This design was run with modified .lib files in place of the original ASAP7 PDK's. Gate delays, capacitances and power were changed (see the excerpt below), so these are not the results of the original ASAP7. The PDK's .lef, .gds and wire RC files are unchanged.

$ cat src/rtl/mips_mem_pkg.sv
`default_nettype none
// ============================================================================
// Module   : mips_mem_pkg
// Brief    : Shared data-memory definitions: store size codes, byte-lane
//            enable constants and the store lane-formatting function.
// Revision : 1.0 - initial release
// ============================================================================
package mips_mem_pkg;

  localparam logic [1:0] SZ_BYTE = 2'b00;
  localparam logic [1:0] SZ_HALF = 2'b01;
  localparam logic [1:0] SZ_WORD = 2'b10;

  // Lane 3 (dm[31:24]) holds the byte at word offset 00: memory is
  // little-endian, so lanes run opposite to byte offsets.
  localparam logic [3:0] WE_WORD = 4'hF;
  localparam logic [3:0] WE_B0   = 4'h8;

  typedef struct packed {
    logic        misalign;
    logic [3:0]  we;
    logic [31:0] wdata;
  } st_fmt_t;

  // Replicates the store data across the lanes it may land in, so the lane
  // enables alone decide which bytes are written.
  function automatic st_fmt_t fmt_store(input logic [1:0]  size,
                                        input logic [1:0]  addr_lo,
                                        input logic [31:0] data);
    st_fmt_t f;
    f.misalign = 1'b0;
    f.we       = 4'b0000;
    f.wdata    = 32'h0;
    case (size)
      SZ_BYTE: begin
        f.we    = WE_B0 >> addr_lo;
        f.wdata = {4{data[7:0]}};
      end
      SZ_HALF: begin
        f.misalign = addr_lo[0];
        f.we       = addr_lo[1] ? 4'b0011 : 4'b1100;
        f.wdata    = {data[7:0], data[15:8], data[7:0], data[15:8]};
      end
      SZ_WORD: begin
        f.misalign = (addr_lo != 2'b00);
        f.we       = WE_WORD;
        f.wdata    = {data[7:0], data[15:8], data[23:16], data[31:24]};
      end
      default: begin
        f.misalign = 1'b1;
      end
    endcase
    return f;
  endfunction

endpackage
`default_nettype wire

$ cat src/rtl/sync_fifo.sv
`default_nettype none
// ============================================================================
// Module   : sync_fifo
// Brief    : Single-clock FIFO with separate occupancy counter. Push when
//            full and pop when empty are ignored internally.
// Revision : 1.0 - initial release
// ============================================================================
module sync_fifo #(
  parameter  int WIDTH = 8,
  parameter  int DEPTH = 4,
  localparam int PW    = $clog2(DEPTH),
  localparam int CW    = $clog2(DEPTH + 1)
) (
  input  logic             clk,
  input  logic             rst,
  input  logic             i_push,
  input  logic [WIDTH-1:0] i_data,
  input  logic             i_pop,
  output logic [WIDTH-1:0] o_head,
  output logic             o_full,
  output logic             o_empty,
  output logic [CW-1:0]    o_count
);

  logic [WIDTH-1:0] r_mem [DEPTH];
  logic [PW-1:0]    r_wr_ptr;
  logic [PW-1:0]    r_rd_ptr;
  logic [CW-1:0]    r_count;
  logic             w_full;
  logic             w_empty;
  logic             w_do_push;
  logic             w_do_pop;

  assign w_full    = (r_count == CW'(DEPTH));
  assign w_empty   = (r_count == '0);
  assign w_do_push = i_push & ~w_full;
  assign w_do_pop  = i_pop & ~w_empty;

  // Entry storage; contents are don't-care until written, so no reset.
  always_ff @(posedge clk) begin
    if (w_do_push) r_mem[r_wr_ptr] <= i_data;
  end

  // Pointers wrap naturally (DEPTH is a power of two); count tracks occupancy.
  always_ff @(posedge clk or posedge rst) begin
    if (rst) begin
      r_wr_ptr <= '0;
      r_rd_ptr <= '0;
      r_count  <= '0;
    end else begin
      if (w_do_push) r_wr_ptr <= r_wr_ptr + PW'(1);
      if (w_do_pop)  r_rd_ptr <= r_rd_ptr + PW'(1);
      if (w_do_push && !w_do_pop)      r_count <= r_count + CW'(1);
      else if (!w_do_push && w_do_pop) r_count <= r_count - CW'(1);
    end
  end

  assign o_head  = r_mem[r_rd_ptr];
  assign o_full  = w_full;
  assign o_empty = w_empty;
  assign o_count = r_count;

endmodule
`default_nettype wire

$ cat src/rtl/store_buffer.sv
`default_nettype none
// ============================================================================
// Module   : store_buffer
// Brief    : Buffers MEM-stage stores, formats them into data-memory lane
//            layout and drains them in order over a valid/ack handshake.
// Revision : 1.0 - initial release
// ============================================================================
module store_buffer #(
  parameter int DEPTH = 4,
  parameter int AW    = 32
) (
  input  logic                       clk,
  input  logic                       rst,
  input  logic                       st_valid_i,
  input  logic [1:0]                 st_size_i,
  input  logic [AW-1:0]              st_addr_i,
  input  logic [31:0]                st_data_i,
  output logic                       st_ready_o,
  output logic                       st_misalign_o,
  output logic                       dm_req_o,
  output logic [AW-1:0]              dm_addr_o,
  output logic [31:0]                dm_wdata_o,
  output logic [3:0]                 dm_we_o,
  input  logic                       dm_ack_i,
  output logic                       sb_empty_o,
  output logic [$clog2(DEPTH+1)-1:0] sb_count_o
);

  import mips_mem_pkg::*;

  localparam int EW = (AW - 2) + 4 + 32;

  logic          r_live;
  logic          r_misalign;
  st_fmt_t       w_fmt;
  logic          w_accept;
  logic          w_push;
  logic          w_pop;
  logic          w_full;
  logic          w_empty;
  logic [EW-1:0] w_entry;
  logic [EW-1:0] w_head;
  logic [AW-3:0] w_head_waddr;
  logic [3:0]    w_head_we;
  logic [31:0]   w_head_wdata;

  assign w_fmt    = fmt_store(st_size_i, st_addr_i[1:0], st_data_i);
  assign w_accept = st_valid_i & st_ready_o;
  assign w_push   = w_accept & ~w_fmt.misalign;
  assign w_pop    = dm_ack_i & dm_req_o;
  assign w_entry  = {st_addr_i[AW-1:2], w_fmt.we, w_fmt.wdata};

  // Holds ready low during reset and releases it on the first edge after.
  always_ff @(posedge clk or posedge rst) begin
    if (rst) r_live <= 1'b0;
    else     r_live <= 1'b1;
  end

  // One-cycle pulse for a dropped (misaligned or reserved-size) store.
  always_ff @(posedge clk or posedge rst) begin
    if (rst) r_misalign <= 1'b0;
    else     r_misalign <= w_accept & w_fmt.misalign;
  end

  sync_fifo #(
    .WIDTH (EW),
    .DEPTH (DEPTH)
  ) u_fifo (
    .clk     (clk),
    .rst     (rst),
    .i_push  (w_push),
    .i_data  (w_entry),
    .i_pop   (w_pop),
    .o_head  (w_head),
    .o_full  (w_full),
    .o_empty (w_empty),
    .o_count (sb_count_o)
  );

  assign {w_head_waddr, w_head_we, w_head_wdata} = w_head;

  // Ready depends only on registered occupancy: no path from dm_ack_i.
  assign st_ready_o    = r_live & ~w_full;
  assign st_misalign_o = r_misalign;
  assign sb_empty_o    = w_empty;
  assign dm_req_o      = ~w_empty;
  assign dm_addr_o     = w_empty ? '0 : {w_head_waddr, 2'b00};
  assign dm_we_o       = w_empty ? 4'b0000 : w_head_we;
  assign dm_wdata_o    = w_empty ? 32'h0 : w_head_wdata;

endmodule
`default_nettype wire

$ cat config.mk
export PLATFORM = asap7
export DESIGN_NAME = store_buffer
export DESIGN_NICKNAME = d
export VERILOG_FILES = /design/src/rtl/mips_mem_pkg.sv /design/src/rtl/sync_fifo.sv /design/src/rtl/store_buffer.sv
export SDC_FILE = /design/constraint.sdc
export NUM_CORES = 1
export LEC_CHECK = 0
export CAP_MARGIN = 20
export CORE_MARGIN = 2.5
export CORE_UTILIZATION = 40
export CORNER = WC
export CTS_CLUSTER_DIAMETER = 50
export DETAILED_ROUTE_END_ITERATION = 10
export DONT_BUFFER_PORTS = 1
export PLACE_DENSITY = 0.6
export SLEW_MARGIN = 15
export SYNTH_ARGS = -nofsm -noshare
export SYNTH_HDL_FRONTEND = slang
export SYNTH_HIERARCHICAL = 1
export SYNTH_MINIMUM_KEEP_SIZE = 0
export SYNTH_SLANG_ARGS = --single-unit
export WC_NLDM_LIB_FILES = /design/modified/asap7sc7p5t_AO_RVT_SS_nldm_211120.lib /design/modified/asap7sc7p5t_INVBUF_RVT_SS_nldm_220122.lib /design/modified/asap7sc7p5t_OA_RVT_SS_nldm_211120.lib /design/modified/asap7sc7p5t_SIMPLE_RVT_SS_nldm_211120.lib /design/modified/asap7sc7p5t_SEQ_RVT_SS_nldm_220123.lib
$ cat constraint.sdc
# times in ps, capacitances in fF
create_clock -name clk -period 325 [get_ports clk]
set_input_delay 0 -clock clk [delete_from_list [all_inputs] [get_ports clk]]
set_output_delay 0 -clock clk [all_outputs]
set_load 2 [all_outputs]
$ cat asap7_excerpts/config.mk
# Excerpt of asap7/config.mk
# A value set with ?= is a default, which the design's own settings replace.
export DONT_USE_CELLS          = *x1p*_ASAP7* *xp*_ASAP7*
export DONT_USE_CELLS          += SDF* ICG*
export IO_PLACER_H             ?= M4
export IO_PLACER_V             ?= M5
export MIN_ROUTING_LAYER       ?= M2
export MIN_CLK_ROUTING_LAYER   ?= M4
export MAX_ROUTING_LAYER       ?= M7
$ cat asap7_excerpts/tech.lef
# Excerpt of asap7/lef/asap7_tech_1x_201209.lef
LAYER M1
  TYPE ROUTING ;
  DIRECTION VERTICAL ;
  PITCH 0.036 ;
  WIDTH 0.018 ;
END M1
LAYER M2
  TYPE ROUTING ;
  DIRECTION HORIZONTAL ;
  WIDTH 0.018 ;
  PITCH 0.045 0.036 ;
END M2
LAYER M3
  TYPE ROUTING ;
  DIRECTION VERTICAL ;
  PITCH 0.036 ;
  WIDTH 0.018 ;
END M3
LAYER M4
  TYPE ROUTING ;
  DIRECTION HORIZONTAL ;
  PITCH 0.048 ;
  WIDTH 0.024 ;
END M4
LAYER M5
  TYPE ROUTING ;
  DIRECTION VERTICAL ;
  PITCH 0.048 ;
  WIDTH 0.024 ;
END M5
LAYER M6
  TYPE ROUTING ;
  DIRECTION HORIZONTAL ;
  PITCH 0.064 ;
  WIDTH 0.032 ;
END M6
LAYER M7
  TYPE ROUTING ;
  DIRECTION VERTICAL ;
  PITCH 0.064 ;
  WIDTH 0.032 ;
  TYPE ROUTING ;
  DIRECTION VERTICAL ;
END M7
# Excerpt of asap7/lef/asap7sc7p5t_28_R_1x_220121a.lef
SITE asap7sc7p5t
  CLASS CORE ;
  SIZE 0.054 BY 0.270 ;
END asap7sc7p5t
$ cat asap7_excerpts/setRC.tcl
# Excerpt of asap7/setRC.tcl
# Resistance in kohm and capacitance in fF, per um of wire. Final timing uses extracted values instead.
set_layer_rc -layer M2 -resistance 4.62311E-02 -capacitance 1.84542E-01
set_layer_rc -layer M3 -resistance 3.63251E-02 -capacitance 1.53955E-01
set_layer_rc -layer M4 -resistance 2.03083E-02 -capacitance 1.89434E-01
set_layer_rc -layer M5 -resistance 1.93005E-02 -capacitance 1.71593E-01
set_layer_rc -layer M6 -resistance 1.18619E-02 -capacitance 1.76146E-01
set_layer_rc -layer M7 -resistance 1.25311E-02 -capacitance 1.47030E-01
set_wire_rc -signal -resistance 3.23151E-02 -capacitance 1.73323E-01
set_wire_rc -clock -resistance 5.13971E-02 -capacitance 1.44549E-01
$ cat asap7_excerpts/modified/cells.lib
/* Modified .lib (not the original ASAP7 values) */
/* Excerpt of the modified library that the flow read. It holds, for a selection of cell families,
   the type with the most total area after synthesis of the first run. Some cells of the worst setup
   path after synthesis of the first run are included. Some of that path's arcs have their delay
   table, with only the index points near the path's slews and loads. Of an arc's conditions, only
   those that set its delay on the path are kept. The other tables are samples, cut to their first
   index points. All files have the units and conditions of the first. Everything else is left out.
   */
/* /design/modified/asap7sc7p5t_AO_RVT_SS_nldm_211120.lib (modified) */
library (asap7sc7p5t_AO_RVT_SS_nldm_211120) {
  delay_model : table_lookup;
  capacitive_load_unit (1,ff);
  leakage_power_unit : "1pW";
  time_unit : "1ps";
  voltage_unit : "1V";
  nom_voltage : 0.63;
  lu_table_template (delay_template_7x7_x1) {
    variable_1 : input_net_transition;
    variable_2 : total_output_net_capacitance;
  }
  power_lut_template (power_template_7x7_x1) {
    variable_1 : input_transition_time;
    variable_2 : total_output_net_capacitance;
  }
  cell (AO21x1_ASAP7_75t_R) {
    area : 0.08748;
    leakage_power () {
      value : 2776.29;
    }
    pin (Y) {
      direction : output;
      function : "(A1 * A2) + (B)";
      timing () {
        related_pin : "A2";
        timing_sense : positive_unate;
        timing_type : combinational;
        cell_rise (delay_template_7x7_x1) {
          index_1 ("10, 20, 40, 80");
          index_2 ("0.72, 1.44, 2.88");
          values ( \
            "21.2778, 25.5571, 33.4446", \
            "23.9641, 28.2344, 36.1363", \
            "28.5365, 32.8463, 40.739", \
            "34.6981, 39.0895, 47.1247" \
          );
        }
      }
      internal_power () {
        related_pin : "B";
        when : "(!A1 * !A2)";
        rise_power (power_template_7x7_x1) {
          index_1 ("5, 10, 20");
          index_2 ("0.72, 1.44");
          values ( \
            "0.114769, 0.118534", \
            "0.111444, 0.115355", \
            "0.105332, 0.108792" \
          );
        }
      }
    }
    pin (A1) {
      direction : input;
      capacitance : 0.689438;
    }
    pin (A2) {
      direction : input;
      capacitance : 0.707858;
    }
    pin (B) {
      direction : input;
      capacitance : 0.709049;
    }
  }
}
/* /design/modified/asap7sc7p5t_INVBUF_RVT_SS_nldm_220122.lib (modified) */
library (asap7sc7p5t_INVBUF_RVT_SS_nldm_211120) {
  lu_table_template (delay_template_7x7_x1) {
    variable_1 : input_net_transition;
    variable_2 : total_output_net_capacitance;
  }
  cell (BUFx2_ASAP7_75t_R) {
    area : 0.0729;
    leakage_power () {
      value : 1810.46;
    }
    pin (Y) {
      direction : output;
      function : "A";
    }
    pin (A) {
      direction : input;
      capacitance : 0.53689;
    }
  }
  cell (BUFx6f_ASAP7_75t_R) {
    area : 0.1458;
    pin (Y) {
      direction : output;
      function : "A";
      timing () {
        related_pin : "A";
        timing_sense : positive_unate;
        timing_type : combinational;
        cell_fall (delay_template_7x7_x1) {
          index_1 ("20, 40");
          index_2 ("2.88, 5.76, 11.52");
          values ( \
            "16.7088, 18.6716, 21.9461", \
            "20.6995, 22.6758, 25.9331" \
          );
        }
      }
    }
    pin (A) {
      direction : input;
      capacitance : 1.18639;
    }
  }
  cell (INVx1_ASAP7_75t_R) {
    area : 0.04374;
    leakage_power () {
      value : 1025.38;
    }
    pin (Y) {
      direction : output;
      function : "!A";
      timing () {
        related_pin : "A";
        timing_sense : negative_unate;
        timing_type : combinational;
        cell_rise (delay_template_7x7_x1) {
          index_1 ("5, 10");
          index_2 ("0.72, 1.44, 2.88");
          values ( \
            "5.96162, 8.77398, 14.3272", \
            "7.0233, 9.85506, 15.4147" \
          );
        }
      }
    }
    pin (A) {
      direction : input;
      capacitance : 0.688732;
    }
  }
}
/* /design/modified/asap7sc7p5t_OA_RVT_SS_nldm_211120.lib (modified) */
library (asap7sc7p5t_OA_RVT_SS_nldm_211120) {
  lu_table_template (delay_template_7x7_x1) {
    variable_1 : input_net_transition;
    variable_2 : total_output_net_capacitance;
  }
  cell (OA211x2_ASAP7_75t_R) {
    area : 0.11664;
    leakage_power () {
      value : 2110.04;
    }
    pin (Y) {
      direction : output;
      function : "(A1 * B * C) + (A2 * B * C)";
      timing () {
        related_pin : "B";
        timing_sense : positive_unate;
        timing_type : combinational;
        when : "(A1 * !A2 * C)";
        cell_rise (delay_template_7x7_x1) {
          index_1 ("10, 20, 40");
          index_2 ("1.44, 2.88, 5.76");
          values ( \
            "24.9606, 29.0045, 35.7837", \
            "26.5989, 30.6387, 37.415", \
            "29.8126, 33.84, 40.6102" \
          );
        }
      }
    }
    pin (A1) {
      direction : input;
      capacitance : 0.515871;
    }
    pin (A2) {
      direction : input;
      capacitance : 0.548799;
    }
    pin (B) {
      direction : input;
      capacitance : 0.416034;
    }
    pin (C) {
      direction : input;
      capacitance : 0.427678;
    }
  }
}
/* /design/modified/asap7sc7p5t_SIMPLE_RVT_SS_nldm_211120.lib (modified) */
library (asap7sc7p5t_SIMPLE_RVT_SS_nldm_211120) {
  lu_table_template (delay_template_7x7_x1) {
    variable_1 : input_net_transition;
    variable_2 : total_output_net_capacitance;
  }
  power_lut_template (power_template_7x7_x1) {
    variable_1 : input_transition_time;
    variable_2 : total_output_net_capacitance;
  }
  cell (AND2x2_ASAP7_75t_R) {
    area : 0.08748;
    leakage_power () {
      value : 1874.52;
    }
    pin (Y) {
      direction : output;
      function : "(A * B)";
    }
    pin (A) {
      direction : input;
      capacitance : 0.519095;
    }
    pin (B) {
      direction : input;
      capacitance : 0.56885;
    }
  }
  cell (AND3x2_ASAP7_75t_R) {
    area : 0.10206;
    pin (Y) {
      direction : output;
      function : "(A * B * C)";
      timing () {
        related_pin : "B";
        timing_sense : positive_unate;
        timing_type : combinational;
        cell_rise (delay_template_7x7_x1) {
          index_1 ("20, 40, 80");
          index_2 ("2.88, 5.76, 11.52");
          values ( \
            "39.2294, 47.7425, 62.8756", \
            "42.929, 51.4118, 66.5297", \
            "49.951, 58.5657, 73.7375" \
          );
        }
      }
    }
    pin (A) {
      direction : input;
      capacitance : 0.635759;
    }
    pin (B) {
      direction : input;
      capacitance : 0.590999;
    }
    pin (C) {
      direction : input;
      capacitance : 0.628978;
    }
  }
  cell (NAND2x1_ASAP7_75t_R) {
    area : 0.08748;
    leakage_power () {
      value : 1325.87;
    }
    pin (Y) {
      direction : output;
      function : "(!A) + (!B)";
    }
    pin (A) {
      direction : input;
      capacitance : 0.934148;
    }
    pin (B) {
      direction : input;
      capacitance : 0.933688;
    }
  }
  cell (NAND2x2_ASAP7_75t_R) {
    area : 0.1458;
    pin (Y) {
      direction : output;
      function : "(!A) + (!B)";
      timing () {
        related_pin : "A";
        timing_sense : negative_unate;
        timing_type : combinational;
        cell_rise (delay_template_7x7_x1) {
          index_1 ("10, 20");
          index_2 ("2.88, 5.76");
          values ( \
            "12.6323, 18.192", \
            "14.7166, 20.2589" \
          );
        }
      }
    }
    pin (A) {
      direction : input;
      capacitance : 1.80913;
    }
    pin (B) {
      direction : input;
      capacitance : 1.93006;
    }
  }
  cell (NOR2x1_ASAP7_75t_R) {
    area : 0.08748;
    leakage_power () {
      value : 1744.76;
    }
    pin (Y) {
      direction : output;
      function : "(!A * !B)";
      timing () {
        related_pin : "B";
        timing_sense : negative_unate;
        timing_type : combinational;
        cell_fall (delay_template_7x7_x1) {
          index_1 ("10, 20, 40, 80");
          index_2 ("0.72, 1.44, 2.88");
          values ( \
            "11.7419, 15.4377, 22.5185", \
            "15.3047, 19.0882, 26.1442", \
            "20.3917, 25.5437, 33.5904", \
            "27.615, 34.8685, 45.9111" \
          );
        }
      }
      internal_power () {
        related_pin : "B";
        rise_power (power_template_7x7_x1) {
          index_1 ("5, 10");
          index_2 ("0.72, 1.44");
          values ( \
            "0.234573, 0.237986", \
            "0.228283, 0.232378" \
          );
        }
      }
    }
    pin (A) {
      direction : input;
      capacitance : 1.12825;
    }
    pin (B) {
      direction : input;
      capacitance : 1.14678;
    }
  }
  cell (OR3x1_ASAP7_75t_R) {
    area : 0.08748;
    leakage_power () {
      value : 1033.5;
    }
    pin (Y) {
      direction : output;
      function : "(A) + (B) + (C)";
      timing () {
        related_pin : "A";
        timing_sense : positive_unate;
        timing_type : combinational;
        cell_rise (delay_template_7x7_x1) {
          index_1 ("5, 10, 20");
          index_2 ("0.72, 1.44, 2.88");
          values ( \
            "16.5557, 20.7498, 28.7867", \
            "18.0566, 22.2713, 30.346", \
            "21.0497, 25.2421, 33.2251" \
          );
        }
      }
    }
    pin (A) {
      direction : input;
      capacitance : 0.82926;
    }
    pin (B) {
      direction : input;
      capacitance : 0.771464;
    }
    pin (C) {
      direction : input;
      capacitance : 0.77225;
    }
  }
  cell (TIEHIx1_ASAP7_75t_R) {
    area : 0.04374;
    leakage_power () {
      value : 1.8282;
    }
    pin (H) {
      direction : output;
      function : "1";
    }
  }
  cell (XNOR2x2_ASAP7_75t_R) {
    area : 0.16038;
    leakage_power () {
      value : 4034.35;
    }
    pin (Y) {
      direction : output;
      function : "(A * B) + (!A * !B)";
      timing () {
        related_pin : "A";
        timing_sense : positive_unate;
        timing_type : combinational;
        when : "B";
        cell_rise (delay_template_7x7_x1) {
          index_1 ("5, 10, 20");
          index_2 ("1.44, 2.88");
          values ( \
            "22.2359, 26.3395", \
            "23.1587, 27.2638", \
            "24.9774, 29.075" \
          );
        }
      }
    }
    pin (A) {
      direction : input;
      capacitance : 1.16383;
    }
    pin (B) {
      direction : input;
      capacitance : 1.10784;
    }
  }
}
/* /design/modified/asap7sc7p5t_SEQ_RVT_SS_nldm_220123.lib (modified) */
library (asap7sc7p5t_SEQ_RVT_SS_nldm_220123) {
  lu_table_template (delay_template_7x7) {
    variable_1 : input_net_transition;
    variable_2 : total_output_net_capacitance;
  }
  power_lut_template (passive_power_template_7x1) {
    variable_1 : input_transition_time;
  }
  cell (DFFASRHQNx1_ASAP7_75t_R) {
    area : 0.37908;
    pin (QN) {
      direction : output;
      function : "IQN";
      timing () {
        related_pin : "CLK";
        timing_sense : non_unate;
        timing_type : rising_edge;
        cell_fall (delay_template_7x7) {
          index_1 ("5, 10");
          index_2 ("0.72, 1.44");
          values ( \
            "76.328, 85.2135", \
            "78.0685, 86.974" \
          );
        }
      }
    }
    pin (CLK) {
      direction : input;
      capacitance : 0.447001;
    }
    pin (D) {
      direction : input;
      capacitance : 0.543645;
    }
    pin (RESETN) {
      direction : input;
      capacitance : 0.725146;
    }
    pin (SETN) {
      direction : input;
      capacitance : 1.0572;
    }
    ff (IQN,IQNN) {
      clear : "!SETN";
      clocked_on : "CLK";
      next_state : "!D";
      preset : "!RESETN";
    }
  }
  cell (DFFHQNx1_ASAP7_75t_R) {
    area : 0.2916;
    leakage_power () {
      value : 5320.53;
    }
    pin (QN) {
      direction : output;
      function : "IQN";
    }
    pin (CLK) {
      direction : input;
      capacitance : 0.460037;
      internal_power () {
        when : "(!D * !QN)";
        fall_power (passive_power_template_7x1) {
          index_1 ("5, 10");
          values ( \
            "0.347503, 0.345883" \
          );
        }
      }
    }
    pin (D) {
      direction : input;
      capacitance : 0.540468;
    }
    ff (IQN,IQNN) {
      clocked_on : "CLK";
      next_state : "!D";
    }
  }
}
(results with the modified .lib)
=== After elaboration in Yosys (flattened, before gate mapping) ===
Memory sizes are Yosys's and may differ from the RTL's.
Index checks and enable logic that the tools add are counted.

* Register bits after elaboration: 9
* Memory bits (writable): 264
* Output and inout port bits: 75
* Logic and storage cells: 42
* Memories: 1

* $add $sub $neg: 4
* Equal/unequal tests: 3
* Shifts and indexed selects: 1
* Mux-type cells: 10
* Bitwise logic cells: 10
* Reduce and logical (&&, ||, !) cells: 8

{| class="wikitable"
|+ Memories
! memory !! words !! width !! read ports !! clocked after memory_dff !! write ports !! line !! RTL
|-
| u_fifo.r_mem || 4 || 66 || 1 || 0 || 1 || sync_fifo.sv:25 || <nowiki>logic [WIDTH-1:0] r_mem [DEPTH];</nowiki>
|}

{| class="wikitable"
|+ Operators with widths
! operator !! count
|-
| $pmux 36 s3 || 1
|-
| $mux 32 || 2
|-
| $mux 4 || 2
|-
| $and 1x1->1 || 7
|-
| $mux 3 || 2
|-
| $add 2x1->2 const B || 2
|-
| $reduce_bool 2->1 || 2
|-
| $shr 4x2->4 const A || 1
|-
| $add 3x1->3 const B || 1
|-
| $eq 3x3->1 const B || 1
|-
| $logic_not 3->1 || 1
|-
| $not 1->1 || 3
|-
| $pmux 1 s3 || 1
|-
| $sub 3x1->3 const B || 1
|-
| $eq 2x1->1 const B || 1
|-
| $eq 2x2->1 const B || 1
|-
| $logic_and 1x1->1 || 2
|-
| $logic_not 1->1 || 2
|-
| $logic_not 2->1 || 1
|-
| $mux 1 || 2
|}

=== Longest topological paths before layout ===
Gate-level depths: netlist of the first run.

* Word-level depth: 10
* Gate-level depth with buffers: 12
* Gate-level depth less buffers: 8

=== By module ===
The synthesis of the first run kept the hierarchy.

{| class="wikitable"
|+ Modules (own cells, without submodules)
! module !! instances !! cells each !! area each (µm²) !! sequential area each (µm²)
|-
| sync_fifo || 1 || 1416 || 180.325 || 79.636
|-
| store_buffer || 1 || 158 || 15.251 || 0.758
|}

=== Worst setup path after synthesis of the first run ===
No wires, ideal clock.

* Path type: flip-flop to flip-flop
* From: register u_fifo.r_count[0] (netlist: u_fifo/o_count[0])
* To: memory u_fifo/r_mem[2][45] (netlist name)
* Setup time: 26.7 ps
* Data arrival time: 359.7 ps
* Data required time: 298.3 ps
* Path slack: -61.4 ps
* Stages on the path, launching flop included: 12
* Path buffers: 4
* Period minus slack after synthesis: 386.4 ps
* Cells stage by stage: DFFASRHQNx1 BUFx6f NAND2x2 NOR2x1 NOR2x1 AND3x2 AND2x2 OA211x2 BUFx3 BUFx6f BUFx2 AO21x1

* Longest elaborated chain between the ends: 8

{| class="wikitable"
|+ RTL lines
! what !! line !! RTL
|-
| from (decl) || sync_fifo.sv:28 || <nowiki>logic [CW-1:0] r_count;</nowiki>
|-
| from (signal assigned) || sync_fifo.sv:53 || <nowiki>if (w_do_push && !w_do_pop) r_count <= r_count + CW'(1);</nowiki>
|-
| from (signal assigned) || sync_fifo.sv:54 || <nowiki>else if (!w_do_push && w_do_pop) r_count <= r_count - CW'(1);</nowiki>
|-
| $eq 3x3->1 || sync_fifo.sv:34 || <nowiki>assign w_full = (r_count == CW'(DEPTH));</nowiki>
|-
| net w_full || store_buffer.sv:39 || <nowiki>logic w_full;</nowiki>
|-
| $not 1->1 || store_buffer.sv:83 || <nowiki>assign st_ready_o = r_live & ~w_full;</nowiki>
|-
| $and 1x1->1 || store_buffer.sv:83 ||
|-
| net st_ready_o || store_buffer.sv:18 || <nowiki>output logic st_ready_o,</nowiki>
|-
| $and 1x1->1 || store_buffer.sv:48 || <nowiki>assign w_accept = st_valid_i & st_ready_o;</nowiki>
|-
| $and 1x1->1 || store_buffer.sv:49 || <nowiki>assign w_push = w_accept & ~w_fmt.misalign;</nowiki>
|-
| net w_push || store_buffer.sv:37 || <nowiki>logic w_push;</nowiki>
|-
| $and 1x1->1 || sync_fifo.sv:36 || <nowiki>assign w_do_push = i_push & ~w_full;</nowiki>
|-
| $mux 1 || sync_fifo.sv:41 || <nowiki>if (w_do_push) r_mem[r_wr_ptr] <= i_data;</nowiki>
|-
| $mux 1 (not written as such) || sync_fifo.sv:41 ||
|-
| to (decl) || sync_fifo.sv:25 ||
|}

The timed path passes the listed nets, and every way through them passes these cells.

=== Final worst setup path of the first run ===
* From: register u_fifo.r_count[2] (netlist: u_fifo/o_count[2])
* To: memory u_fifo/r_mem[0][60] (netlist name)

* Longest elaborated chain between the ends: 8

{| class="wikitable"
|+ RTL lines
! what !! line
|-
| $eq 3x3->1 || sync_fifo.sv:34
|-
| net w_full || store_buffer.sv:39
|-
| $not 1->1 || store_buffer.sv:83
|-
| $and 1x1->1 || store_buffer.sv:83
|-
| $and 1x1->1 || store_buffer.sv:48
|-
| $and 1x1->1 || store_buffer.sv:49
|-
| net w_push || store_buffer.sv:37
|-
| $and 1x1->1 || sync_fifo.sv:36
|-
| $mux 1 || sync_fifo.sv:41
|-
| $mux 1 (not written as such) || sync_fifo.sv:41
|}

The timed path passes the listed nets, and every way through them passes these cells.

=== Use of the excerpt's cells after synthesis of the first run ===
{| class="wikitable"
|+ Cells by type
! cell type !! count !! area of all instances (µm²)
|-
| DFFHQNx1 || 264 || 76.982
|-
| AO21x1 || 356 || 31.143
|-
| NOR2x1 || 267 || 23.357
|-
| OA211x2 || 72 || 8.398
|-
| AND2x2 || 85 || 7.436
|-
| INVx1 || 146 || 6.386
|-
| NAND2x1 || 69 || 6.036
|-
| BUFx2 || 65 || 4.738
|-
| DFFASRHQNx1 || 9 || 3.412
|-
| BUFx6f || 11 || 1.604
|-
| XNOR2x2 || 4 || 0.642
|-
| OR3x1 || 4 || 0.350
|-
| NAND2x2 || 1 || 0.146
|-
| AND3x2 || 1 || 0.102
|-
| TIEHIx1 || 2 || 0.087
|-
| other types (17) || 218 || 24.757
|-
| total || 1574 || 195.576
|}

=== Slew, load and delay along the worst setup path after synthesis of the first run ===
No wires, ideal clock.

* Path type: flip-flop to flip-flop
* Launch clock arrival: 0.0 ps

{| class="wikitable"
|+ Arc by arc
! cell type !! arc !! edge in and out !! slew at the input (ps) !! load capacitance (fF) !! arc delay (ps)
|-
| DFFASRHQNx1 || CLK to QN || rise to fall || 0.0 || 1.19 || 80.3
|-
| BUFx6f || A to Y || fall to fall || 39.3 || 5.98 || 22.7
|-
| NAND2x2 || A to Y || fall to rise || 10.4 || 3.96 || 14.8
|-
| NOR2x1 || B to Y || rise to fall || 22.7 || 1.14 || 18.3
|-
| NOR2x1 || B to Y || fall to rise || 23.5 || 3.18 || 33.3
|-
| AND3x2 || B to Y || rise to rise || 53.0 || 4.30 || 49.4
|-
| AND2x2 || B to Y || rise to rise || 33.2 || 0.83 || 26.7
|-
| OA211x2 || B to Y || rise to rise || 12.2 || 0.62 || 23.0
|-
| BUFx3 || A to Y || rise to rise || 10.5 || 4.30 || 17.8
|-
| BUFx6f || A to Y || rise to rise || 15.5 || 10.56 || 19.6
|-
| BUFx2 || A to Y || rise to rise || 18.0 || 7.08 || 28.1
|-
| AO21x1 || A2 to Y || rise to rise || 32.2 || 0.54 || 25.7
|}

* Data arrival time: 359.7 ps
* Data required time: 298.3 ps
* Path slack: -61.4 ps

(results with the modified .lib)
==> impl_metrics.env, run 1 <==
export IMPL_status="complete, but fails checks"
export IMPL_failed_checks="negative setup slack"
export IMPL_synth_comb_area_leader="compound AO/OA/AOI/OAI gates"
export IMPL_ys_types=32
export IMPL_synth_async_sr_flop_share=0.03297
export IMPL_startpoint_type="register"
export IMPL_yosys_register_bits=273
export IMPL_syn_instance_count=1574
export IMPL_layout_setup_ws_ps=-17.83
export IMPL_yosys_area_share_adder=0
export IMPL_critPathBufInv=2
export IMPL_slew_viol_final=0
export IMPL_path_cells="NOR2x1 -> NOR2x1 -> AND3x4 -> AND2x4 -> OA211x2 -> BUFx6f -> BUFx6f -> NOR2x1 -> AO21x1"
export IMPL_cts_buffers=17
export IMPL_drc_errors=0
export IMPL_crit_fanout=9
export IMPL_wl_per_cell_um=2.513
export IMPL_tightestPinTransition_ps=233.3
export IMPL_end_kind="register"
export IMPL_holdCritStartpoint="st_addr_i[29]"
export IMPL_grt_pass1_wl_mm=7.314
export IMPL_r2r_end="u_fifo/r_mem[0][60]"
export IMPL_final_common_cell="AO21x1"
export IMPL_synth_simple_area_share=0.1958
export IMPL_criticalPathCategory="reg -> reg"
export IMPL_dieArea_um2=735.0
export IMPL_min_period_ps=342.8
export IMPL_critPathTopFamily="simple AND/OR/NAND/NOR gates"
export IMPL_r2r_setup_slack_ps=-18
export IMPL_initial_core_util=0.4059
export IMPL_fin_crit_sh=1.055
export IMPL_dp_slack_ps=-18.59
export IMPL_die_width_um=27.11
export IMPL_r2r_cells=9
export IMPL_hold_end="u_fifo/r_mem[3][63]"
export IMPL_crit_cells=9
export IMPL_synth_compound_area_frac=0.2901
export IMPL_core_area_um2=481.8
export IMPL_antenna_cells=0
export IMPL_hold_depth=5
export IMPL_cts_tree="done"
export IMPL_max_stage_delay_ps=91
export IMPL_rsz0062_at_grt="true"
export IMPL_layout_drive_gt1_share=0.4774
export IMPL_cts_max_level=1
export IMPL_cts_sinks=273
export IMPL_cts_path_max_buffers=3
export IMPL_rows=81
export IMPL_timing_max_cap_violations=0
export IMPL_synthXorXnorAreaFrac=0.004100
export IMPL_wl_mm=5.245
export IMPL_static_leakage_power_nw=4713
export IMPL_power_density_nw_per_um2=21510
export IMPL_fin_nets=1988
export IMPL_portBuffers=0
export IMPL_required_ps=373
export IMPL_finalSetupViolations=258
export IMPL_r2r_start="u_fifo/o_count[2]"
export IMPL_fin_skew_ps=6.968
export IMPL_io_pins=145
export IMPL_mostFrequentLayoutCells="AO21x1, BUFx2, DFFHQNx1, NOR2x2, INVx1"
export IMPL_hold_path_class="in -> reg"
export IMPL_dpl_cell_count=1716
export IMPL_gp_congestion=0.5320
export IMPL_die_h_um=27.11
export IMPL_track_usage=0.07658
export IMPL_synth_avg_cell_area_um2=0.1243
export IMPL_dr_pass1_iters=4
export IMPL_peakVddDrop_mv=12.51
export IMPL_synthesis_area_um2=195.6
export IMPL_grt_pass1_vias=13230
export IMPL_fmax_ghz=2.917
export IMPL_holdWs_ps=2.209
export IMPL_cpMostUsedCell="NOR2x1"
export IMPL_instances_no_fill=2087
export IMPL_area_growth_pct=32.81
export IMPL_ys_dominant_reg_cell="DFFHQNx1"
export IMPL_ant_nets=0
export IMPL_synth_warnings=33
export IMPL_clk_pin_slew_ps=14
export IMPL_place_area_um2=201.8
export IMPL_worstSkewPairLatency_ps=67
export IMPL_num_vias=14870
export IMPL_grt_max_degree=68
export IMPL_dp_hpwl_mm=3.101
export IMPL_ys_seq_area_frac=0.4111
export IMPL_drt_vias_per_instance=7.124
export IMPL_drtIter0Drc=240
export IMPL_arrival_ps=391
export IMPL_grt_overflow=0
export IMPL_utilization=0.5391
export IMPL_crit_path_top_delay_cell="DFFASRHQNx1"
export IMPL_finalInstanceArea_um2=259.7
export IMPL_slew_headroom=0.2708
export IMPL_hold_viol_final=0
export IMPL_cts_root_buf="BUFx8"
per-layer routing:
metal,up-vias,track usage,wire (um)
M1,5811,-,-
M2,8173,0.1737,2058
M3,766,0.1556,2511
M4,113,0.02819,526
M5,2,0.01423,149
M6,2,0,0
M7,-,0,0
synth_stat cells, drive strengths merged (2+ instances only):
| master | count | share of area |
|---|---|---|
| OR3 | 4 | 0.0018 |
| AOI21 | 66 | 0.039 |
| AO21 | 405 | 0.18 |
| XNOR2 | 4 | 0.0033 |
| NOR2 | 267 | 0.12 |
| BUF | 132 | 0.065 |
| DFFHQN | 264 | 0.39 |
| NAND2 | 70 | 0.032 |
| AND2 | 87 | 0.040 |
| OA21 | 10 | 0.0052 |
| AO22 | 24 | 0.017 |
| AND4 | 3 | 0.0016 |
| AND3 | 2 | 0.00097 |
| DFFASRHQN | 9 | 0.017 |
| TIEHI | 2 | 0.00045 |
| OA211 | 72 | 0.043 |
| INV | 147 | 0.033 |
| OAI21 | 2 | 0.0012 |
where the power goes:
part           total [W]  switching, W  internal [W]
clock network   0.000690      0.000277      0.000413
registers        0.00170      0.000499       0.00120
logic            0.00320       0.00127       0.00193
total            0.00559       0.00204       0.00354
registers in the layout (all words and copies together), names as in the netlist:
register and flops:
u_fifo/r_mem 264, u_fifo/o_count 3, u_fifo/r_rd_ptr 2, u_fifo/r_wr_ptr 2, r_live 1, st_misalign_o 1
through the flow:
| step | setup TNS [ps] | total power [W] |
|---|---|---|
| final | -2229 | 0.005588 |
| after floorplan | -8093 | 0.003926 |
| after global placement | -2291 | 0.004090 |
| after global routing | -5499 | 0.005773 |
| after CTS | -1811 | 0.005158 |
| after detailed placement | -2142 | 0.004107 |
cell type report:
| class | count | area [um^2] |
|---|---|---|
| clock inverters | 4 | 0.2479 |
| clock buffers | 22 | 5.628 |
| flip-flops and latches | 273 | 80.39 |
| tie cells | 12 | 0.5249 |
| inverters | 147 | 6.532 |
| multi-input cells | 1020 | 109.2 |
| repair buffers | 447 | 52.46 |
| well taps | 162 | 4.724 |
| fillers | 2316 | 222.1 |
how the worst max path moves through the flow:
stage / slack, ps / end / startpoint
after floorplan: -38 / u_fifo/r_mem[2][41] / u_fifo/o_count[0]
after global placement: -19 / u_fifo/r_mem[2][37] / u_fifo/o_count[2]
after detailed placement: -19 / u_fifo/r_mem[2][2] / u_fifo/o_count[2]
after CTS: -15 / dm_wdata_o[23] / u_fifo/o_count[2]
after global routing: -29 / u_fifo/r_mem[0][10] / u_fifo/o_count[2]
final: -18 / u_fifo/r_mem[0][60] / u_fifo/o_count[2]
cells by family (layout without fill, tap and decap cells):
group / count (synthesis) / after routing
compound gates: 579 / 579
xor+xnor: 5 / 5
buf+inv: 279 / 620
flops: 273 / 273
other cells: 3 / 12
simple gates: 435 / 436
tightest hold or removal path, cell delays in order:
cell    delay, ps
BUFx2          13
BUFx2          15
BUFx2          14
BUFx2          19
AO21x1         25
what timing repair did:
item                                    in CTS  in global routing
gates resized for setup                    250                184
endpoints found under the setup margin     246                330
pin swaps                                   14                 36
setup buffers                                7                 23
hold endpoints to repair                   277                  5
gates cloned                                20                 36
hold buffers                               257                  4
No activity file was read; power rests on OpenSTA's default activity.
==> run 2: changes to the inputs <==
Settings changed: REMOVE_ABC_BUFFERS set to 1.
(results with the modified .lib)
==> impl_metrics.env, run 2 (synthesis results as in run 1) <==
export IMPL_end_kind="register"
export IMPL_fin_skew_ps=7.621
export IMPL_fmax_ghz=2.858
export IMPL_tightestPinTransition_ps=189.7
export IMPL_drt_vias_per_instance=6.928
export IMPL_dp_slack_ps=-19.13
export IMPL_area_growth_pct=21.93
export IMPL_static_leakage_power_nw=4039
export IMPL_power_frac_comb=0.548
export IMPL_num_vias=14080
export IMPL_layout_drive_gt1_share=0.3834
export IMPL_min_period_ps=349.8
export IMPL_grt_pass1_wl_mm=6.956
export IMPL_grt_max_degree=68
export IMPL_failed_checks="negative setup slack"
export IMPL_m4_length_um=397
export IMPL_regArea_um2=80.39
export IMPL_cts_tree="done"
export IMPL_gp_congestion=0.5352
export IMPL_p_int_w=0.003287
export IMPL_required_ps=382
export IMPL_swShare=0.3606
export IMPL_finalInstanceArea_um2=238.5
export IMPL_wl_per_cell_um=2.310
export IMPL_hold_viol_final=0
export IMPL_die_width_um=27.11
export IMPL_layout_setup_ws_ps=-24.85
export IMPL_power_density_nw_per_um2=21580
export IMPL_fin_nets=1930
export IMPL_rsz0062_at_grt="true"
export IMPL_finalSetupViolations=308
export IMPL_clk_pin_slew_ps=15
export IMPL_io_pins=145
export IMPL_startpoint_type="register"
export IMPL_final_common_cell="AO21x1"
export IMPL_rows=81
export IMPL_track_usage=0.07237
export IMPL_timing_max_cap_violations=0
export IMPL_drtIter0Drc=313
export IMPL_nFillCells=2348
export IMPL_dpl_cell_count=1707
export IMPL_seq_power_share=0.311
export IMPL_drc_errors=0
export IMPL_wl_m2_mm=2.002
export IMPL_p_clk_frac=0.141
export IMPL_arrival_ps=407
export IMPL_core_area_um2=481.8
export IMPL_hold_path_class="in -> reg"
export IMPL_wl_mm=4.694
export IMPL_peakVddDrop_mv=10.98
export IMPL_cts_max_level=1
export IMPL_cts_buffers=17
export IMPL_slew_headroom=0.4072
export IMPL_switchingPower_w=0.001856
export IMPL_largest_reg_flops=264
export IMPL_slew_viol_final=0
export IMPL_worstSkewPairLatency_ps=68
export IMPL_place_area_um2=198.9
export IMPL_grt_overflow=0
export IMPL_criticalPathCategory="reg -> reg"
export IMPL_dieArea_um2=735.0
export IMPL_portBuffers=0
export IMPL_largest_register="u_fifo/r_mem"
export IMPL_multi_input_area_um2=101.0
export IMPL_cts_sinks=273
export IMPL_ant_nets=0
export IMPL_grt_pass1_vias=13000
export IMPL_cts_path_max_buffers=3
export IMPL_dr_pass1_iters=4
export IMPL_status="complete, but fails checks"
export IMPL_fin_crit_sh=1.076
export IMPL_dp_hpwl_mm=3.001
export IMPL_initial_core_util=0.4059
export IMPL_m3_length_mm=2.157
export IMPL_cts_root_buf="BUFx8"
export IMPL_crit_fanout=9
export IMPL_mostFrequentLayoutCells="AO21x1, BUFx2, DFFHQNx1, NOR2x1, INVx1"
export IMPL_fin_tns_setup_ps=-4303
export IMPL_antenna_cells=0
export IMPL_instances_no_fill=2032
export IMPL_die_h_um=27.11
[run 2: cell types whose count changed in the layout (fill, tap and decap cells not counted), moves of 5 or more]
cell,change
BUFx16f,-5
BUFx6f,-7
NOR2x2,-145
NOR2x1,+145
AND2x4,+10
BUFx2,+8
AND2x2,-10
BUFx4,-11
BUFx12f,-38
[run 2: power groups by stage]
stage / Combinational [W] / Clock, W / Sequential, W
2_1_floorplan: 0.00171 / 0 / 0.00161
3_3_place_gp: 0.00248 / 0 / 0.00157
3_5_place_dp: 0.00250 / 0 / 0.00157
4_1_cts: 0.00277 / 0.000733 / 0.00158
5_1_grt: 0.00296 / 0.000756 / 0.00163
6_report: 0.00282 / 0.000726 / 0.00160
[run 2: final timing paths]
kind                                    start             endpoint  slack [ps]  depth (start not counted)
hold / removal                  st_addr_i[29]  u_fifo/r_mem[3][63]         0.9                          5
setup / recovery            u_fifo/o_count[0]  u_fifo/r_mem[2][36]         -25                         11
min in group asynchronous                 rst    u_fifo/o_count[2]           9                          7
hold reg to reg            u_fifo/r_mem[1][9]   u_fifo/r_mem[1][9]          95                          2
setup reg to reg            u_fifo/o_count[0]  u_fifo/r_mem[2][36]         -25                         11
max in group asynchronous                 rst        st_misalign_o         271                         10
[run 2: layer usage]
metal | share of wire | track usage | vias up
M7 | 0 | 0 | -
M6 | 0 | 0 | 0
M5 | 0.029 | 0.01288 | 0
M4 | 0.085 | 0.02233 | 102
M3 | 0.46 | 0.1438 | 617
M2 | 0.43 | 0.1723 | 7662
M1 | - | - | 5697
[run 2: timing repair]
item / 4_1_cts / 5_1_grt
gates cloned: 4 / 11
setup buffers: 2 / 13
hold endpoints to repair: 278 / 0
pin swaps: 23 / 23
endpoints found under the setup margin: 290 / 333
gates resized for setup: 135 / 76
hold buffers: 266 / 0
[run 2: cell type report]
cell class                 count  area share
multi-input combinational   1019      0.4236
sequential                   273      0.3371
inverter                     147     0.02721
tie                           12    0.002201
clock buffer                  25     0.02550
timing repair buffer         390      0.1632
tap                          162     0.01981
clock inverter                 4    0.001284
[run 2: metrics by stage]
stage | util | power (W) | hold WS [ps]
after floorplan | - | 0.003322 | -21.21
after global placement | 0.4129 | 0.004055 | -20.01
after detailed placement | 0.4129 | 0.004074 | -20.13
after CTS | 0.4815 | 0.005083 | 0.03392
after global routing | 0.4949 | 0.005337 | 0.04934
final | 0.4949 | 0.005146 | 0.8881
[run 2: critical path, stage by stage, from the launching register on]
cell	delay [ps]
DFFASRHQNx1	80
BUFx3	22
NAND2x2	9
NOR2x1	16
NOR2x1	22
AND3x2	38
AND2x2	24
OA211x2	28
BUFx6f	19
BUFx6f	23
NOR2x1	15
AO21x1	29
==> run 3: changes to the inputs <==
Settings changed: CAP_MARGIN 20 to 10, TNS_END_PERCENT set to 20.
(results with the modified .lib)
==> impl_metrics.env, run 3 (synthesis results as in run 1) <==
export IMPL_status="complete, but fails checks"
export IMPL_failed_checks="negative setup slack"
export IMPL_fin_crit_sh=1.073
export IMPL_max_stage_delay_ps=78
export IMPL_gp_congestion=0.5352
export IMPL_peakVddDrop_mv=10.95
export IMPL_worstSkewPairLatency_ps=68
export IMPL_drc_errors=0
export IMPL_fin_nets=1923
export IMPL_cts_buffers=17
export IMPL_io_pins=145
export IMPL_cts_root_buf="BUFx8"
export IMPL_portBuffers=0
export IMPL_holdCritStartpoint="st_addr_i[29]"
export IMPL_grt_overflow=0
export IMPL_antenna_cells=0
export IMPL_cpMostUsedCell="NOR2x1"
export IMPL_crit_path_top_delay_cell="DFFASRHQNx1"
export IMPL_mostFrequentLayoutCells="AO21x1, BUFx2, DFFHQNx1, NOR2x1, INVx1"
export IMPL_area_growth_pct=21.26
export IMPL_place_area_um2=198.9
export IMPL_die_h_um=27.11
export IMPL_drt_vias_per_instance=6.903
export IMPL_criticalPathCategory="reg -> reg"
export IMPL_r2r_setup_slack_ps=-24
export IMPL_rows=81
export IMPL_r2r_cells=11
export IMPL_die_width_um=27.11
export IMPL_cts_tree="done"
export IMPL_regArea_um2=80.39
export IMPL_grt_max_degree=68
export IMPL_r2r_start="u_fifo/o_count[1]"
export IMPL_hold_end="u_fifo/r_mem[3][63]"
export IMPL_layout_setup_ws_ps=-23.87
export IMPL_largest_register="u_fifo/r_mem"
export IMPL_rsz0062_at_grt="true"
export IMPL_cts_max_level=1
export IMPL_path_cells="BUFx3 -> NAND2x2 -> NOR2x1 -> NOR2x1 -> AND3x2 -> AND2x2 -> OA211x2 -> BUFx6f -> BUFx6f -> NOR2x1 -> AO21x1"
export IMPL_dp_hpwl_mm=3.001
export IMPL_grt_pass1_wl_mm=6.915
export IMPL_layout_drive_gt1_share=0.3757
export IMPL_multi_input_area_um2=100.4
export IMPL_utilization=0.4922
export IMPL_finalSetupViolations=303
export IMPL_grt_pass1_vias=12950
export IMPL_core_area_um2=481.8
export IMPL_clk_pin_slew_ps=15
export IMPL_crit_fanout=9
export IMPL_fmax_ghz=2.866
export IMPL_slew_viol_final=0
export IMPL_r2r_end="u_fifo/r_mem[2][36]"
export IMPL_ant_nets=0
export IMPL_tightestPinTransition_ps=149.5
export IMPL_fin_skew_ps=7.136
export IMPL_min_period_ps=348.9
export IMPL_largest_reg_flops=264
export IMPL_wl_mm=4.635
export IMPL_cts_path_max_buffers=3
export IMPL_hold_viol_final=0
export IMPL_holdWs_ps=0.8631
export IMPL_end_kind="register"
export IMPL_nFillCells=2345
export IMPL_slew_headroom=0.5327
export IMPL_track_usage=0.07180
export IMPL_final_common_cell="AO21x1"
export IMPL_power_density_nw_per_um2=21650
export IMPL_num_vias=13980
export IMPL_initial_core_util=0.4059
export IMPL_wl_per_cell_um=2.289
export IMPL_dr_pass1_iters=4
export IMPL_dieArea_um2=735.0
export IMPL_required_ps=382
export IMPL_arrival_ps=406
export IMPL_static_leakage_power_nw=4002
export IMPL_hold_path_class="in -> reg"
export IMPL_finalInstanceArea_um2=237.2
export IMPL_hold_depth=5
export IMPL_timing_max_cap_violations=0
export IMPL_critPathBufInv=3
export IMPL_critPathTopFamily="simple AND/OR/NAND/NOR gates"
export IMPL_startpoint_type="register"
export IMPL_drtIter0Drc=376
export IMPL_cts_sinks=273
[run 3: tightest hold or removal path: stages]
cell	delay, ps
BUFx2	13
BUFx2	14
BUFx2	15
BUFx2	19
AO21x1	25
[run 3: stage by stage]
stage                     total power (W)  instances  setup WS [ps]  setup TNS [ps]
after floorplan                  0.003322       1451          -1557         -301499
after global placement           0.004055       1707         -15.30           -1391
after detailed placement         0.004074       1707         -19.13           -1704
after CTS                        0.005061       2006         -18.91           -2219
after global routing             0.005328       2025         -36.21           -8202
final                            0.005135       2025         -23.87           -3830
[run 3: layout make-up]
| type | count | area share |
|---|---|---|
| multi-input cells | 1019 | 0.4233 |
| flip-flops and latches | 273 | 0.3390 |
| repair buffers | 383 | 0.1613 |
| inverters | 147 | 0.02742 |
| clock buffers | 25 | 0.02564 |
| well taps | 162 | 0.01992 |
| tie cells | 12 | 0.002213 |
| clock inverters | 4 | 0.001291 |
[run 3: how the worst max path moves through the flow]
| stage | endpoint | depth (start not counted) | from |
|---|---|---|---|
| 6_report | u_fifo/r_mem[2][36] | 11 | u_fifo/o_count[1] |
| 5_1_grt | u_fifo/r_mem[0][59] | 12 | u_fifo/o_count[1] |
| 4_1_cts | u_fifo/r_mem[0][45] | 11 | u_fifo/o_count[0] |
| 3_5_place_dp | u_fifo/r_mem[2][62] | 11 | u_fifo/o_count[0] |
| 3_3_place_gp | u_fifo/r_mem[2][25] | 11 | u_fifo/o_count[0] |
| 2_1_floorplan | dm_addr_o[10] | 4 | u_fifo/r_rd_ptr[0] |
[run 3: metal layers]
layer  global-route usage  vias to the layer above  share of wire  routed length, um
M4                0.02217                      109          0.083                386
M3                 0.1421                      600           0.46               2135
M6                      0                        0              0                  0
M5                0.01288                        2          0.030                138
M1                      -                     5683              -                  -
M2                 0.1715                     7584           0.43               1974
M7                      0                        -              0                  0
[run 3: power breakdown]
| part | total [W] | switching [W] | internal (W) |
|---|---|---|---|
| Combinational | 0.00282 | 0.00118 | 0.00164 |
| Sequential | 0.00159 | 0.000396 | 0.00120 |
| Clock | 0.000726 | 0.000283 | 0.000443 |
[run 3: repair_timing]
item | CTS | global route
hold endpoints to repair | 279 | 0
setup endpoints to repair | 290 | 331
cloned | 2 | 8
gates resized for setup | 120 | 76
setup buffers | 2 | 11
pin swaps | 23 | 25
hold buffers | 266 | 0
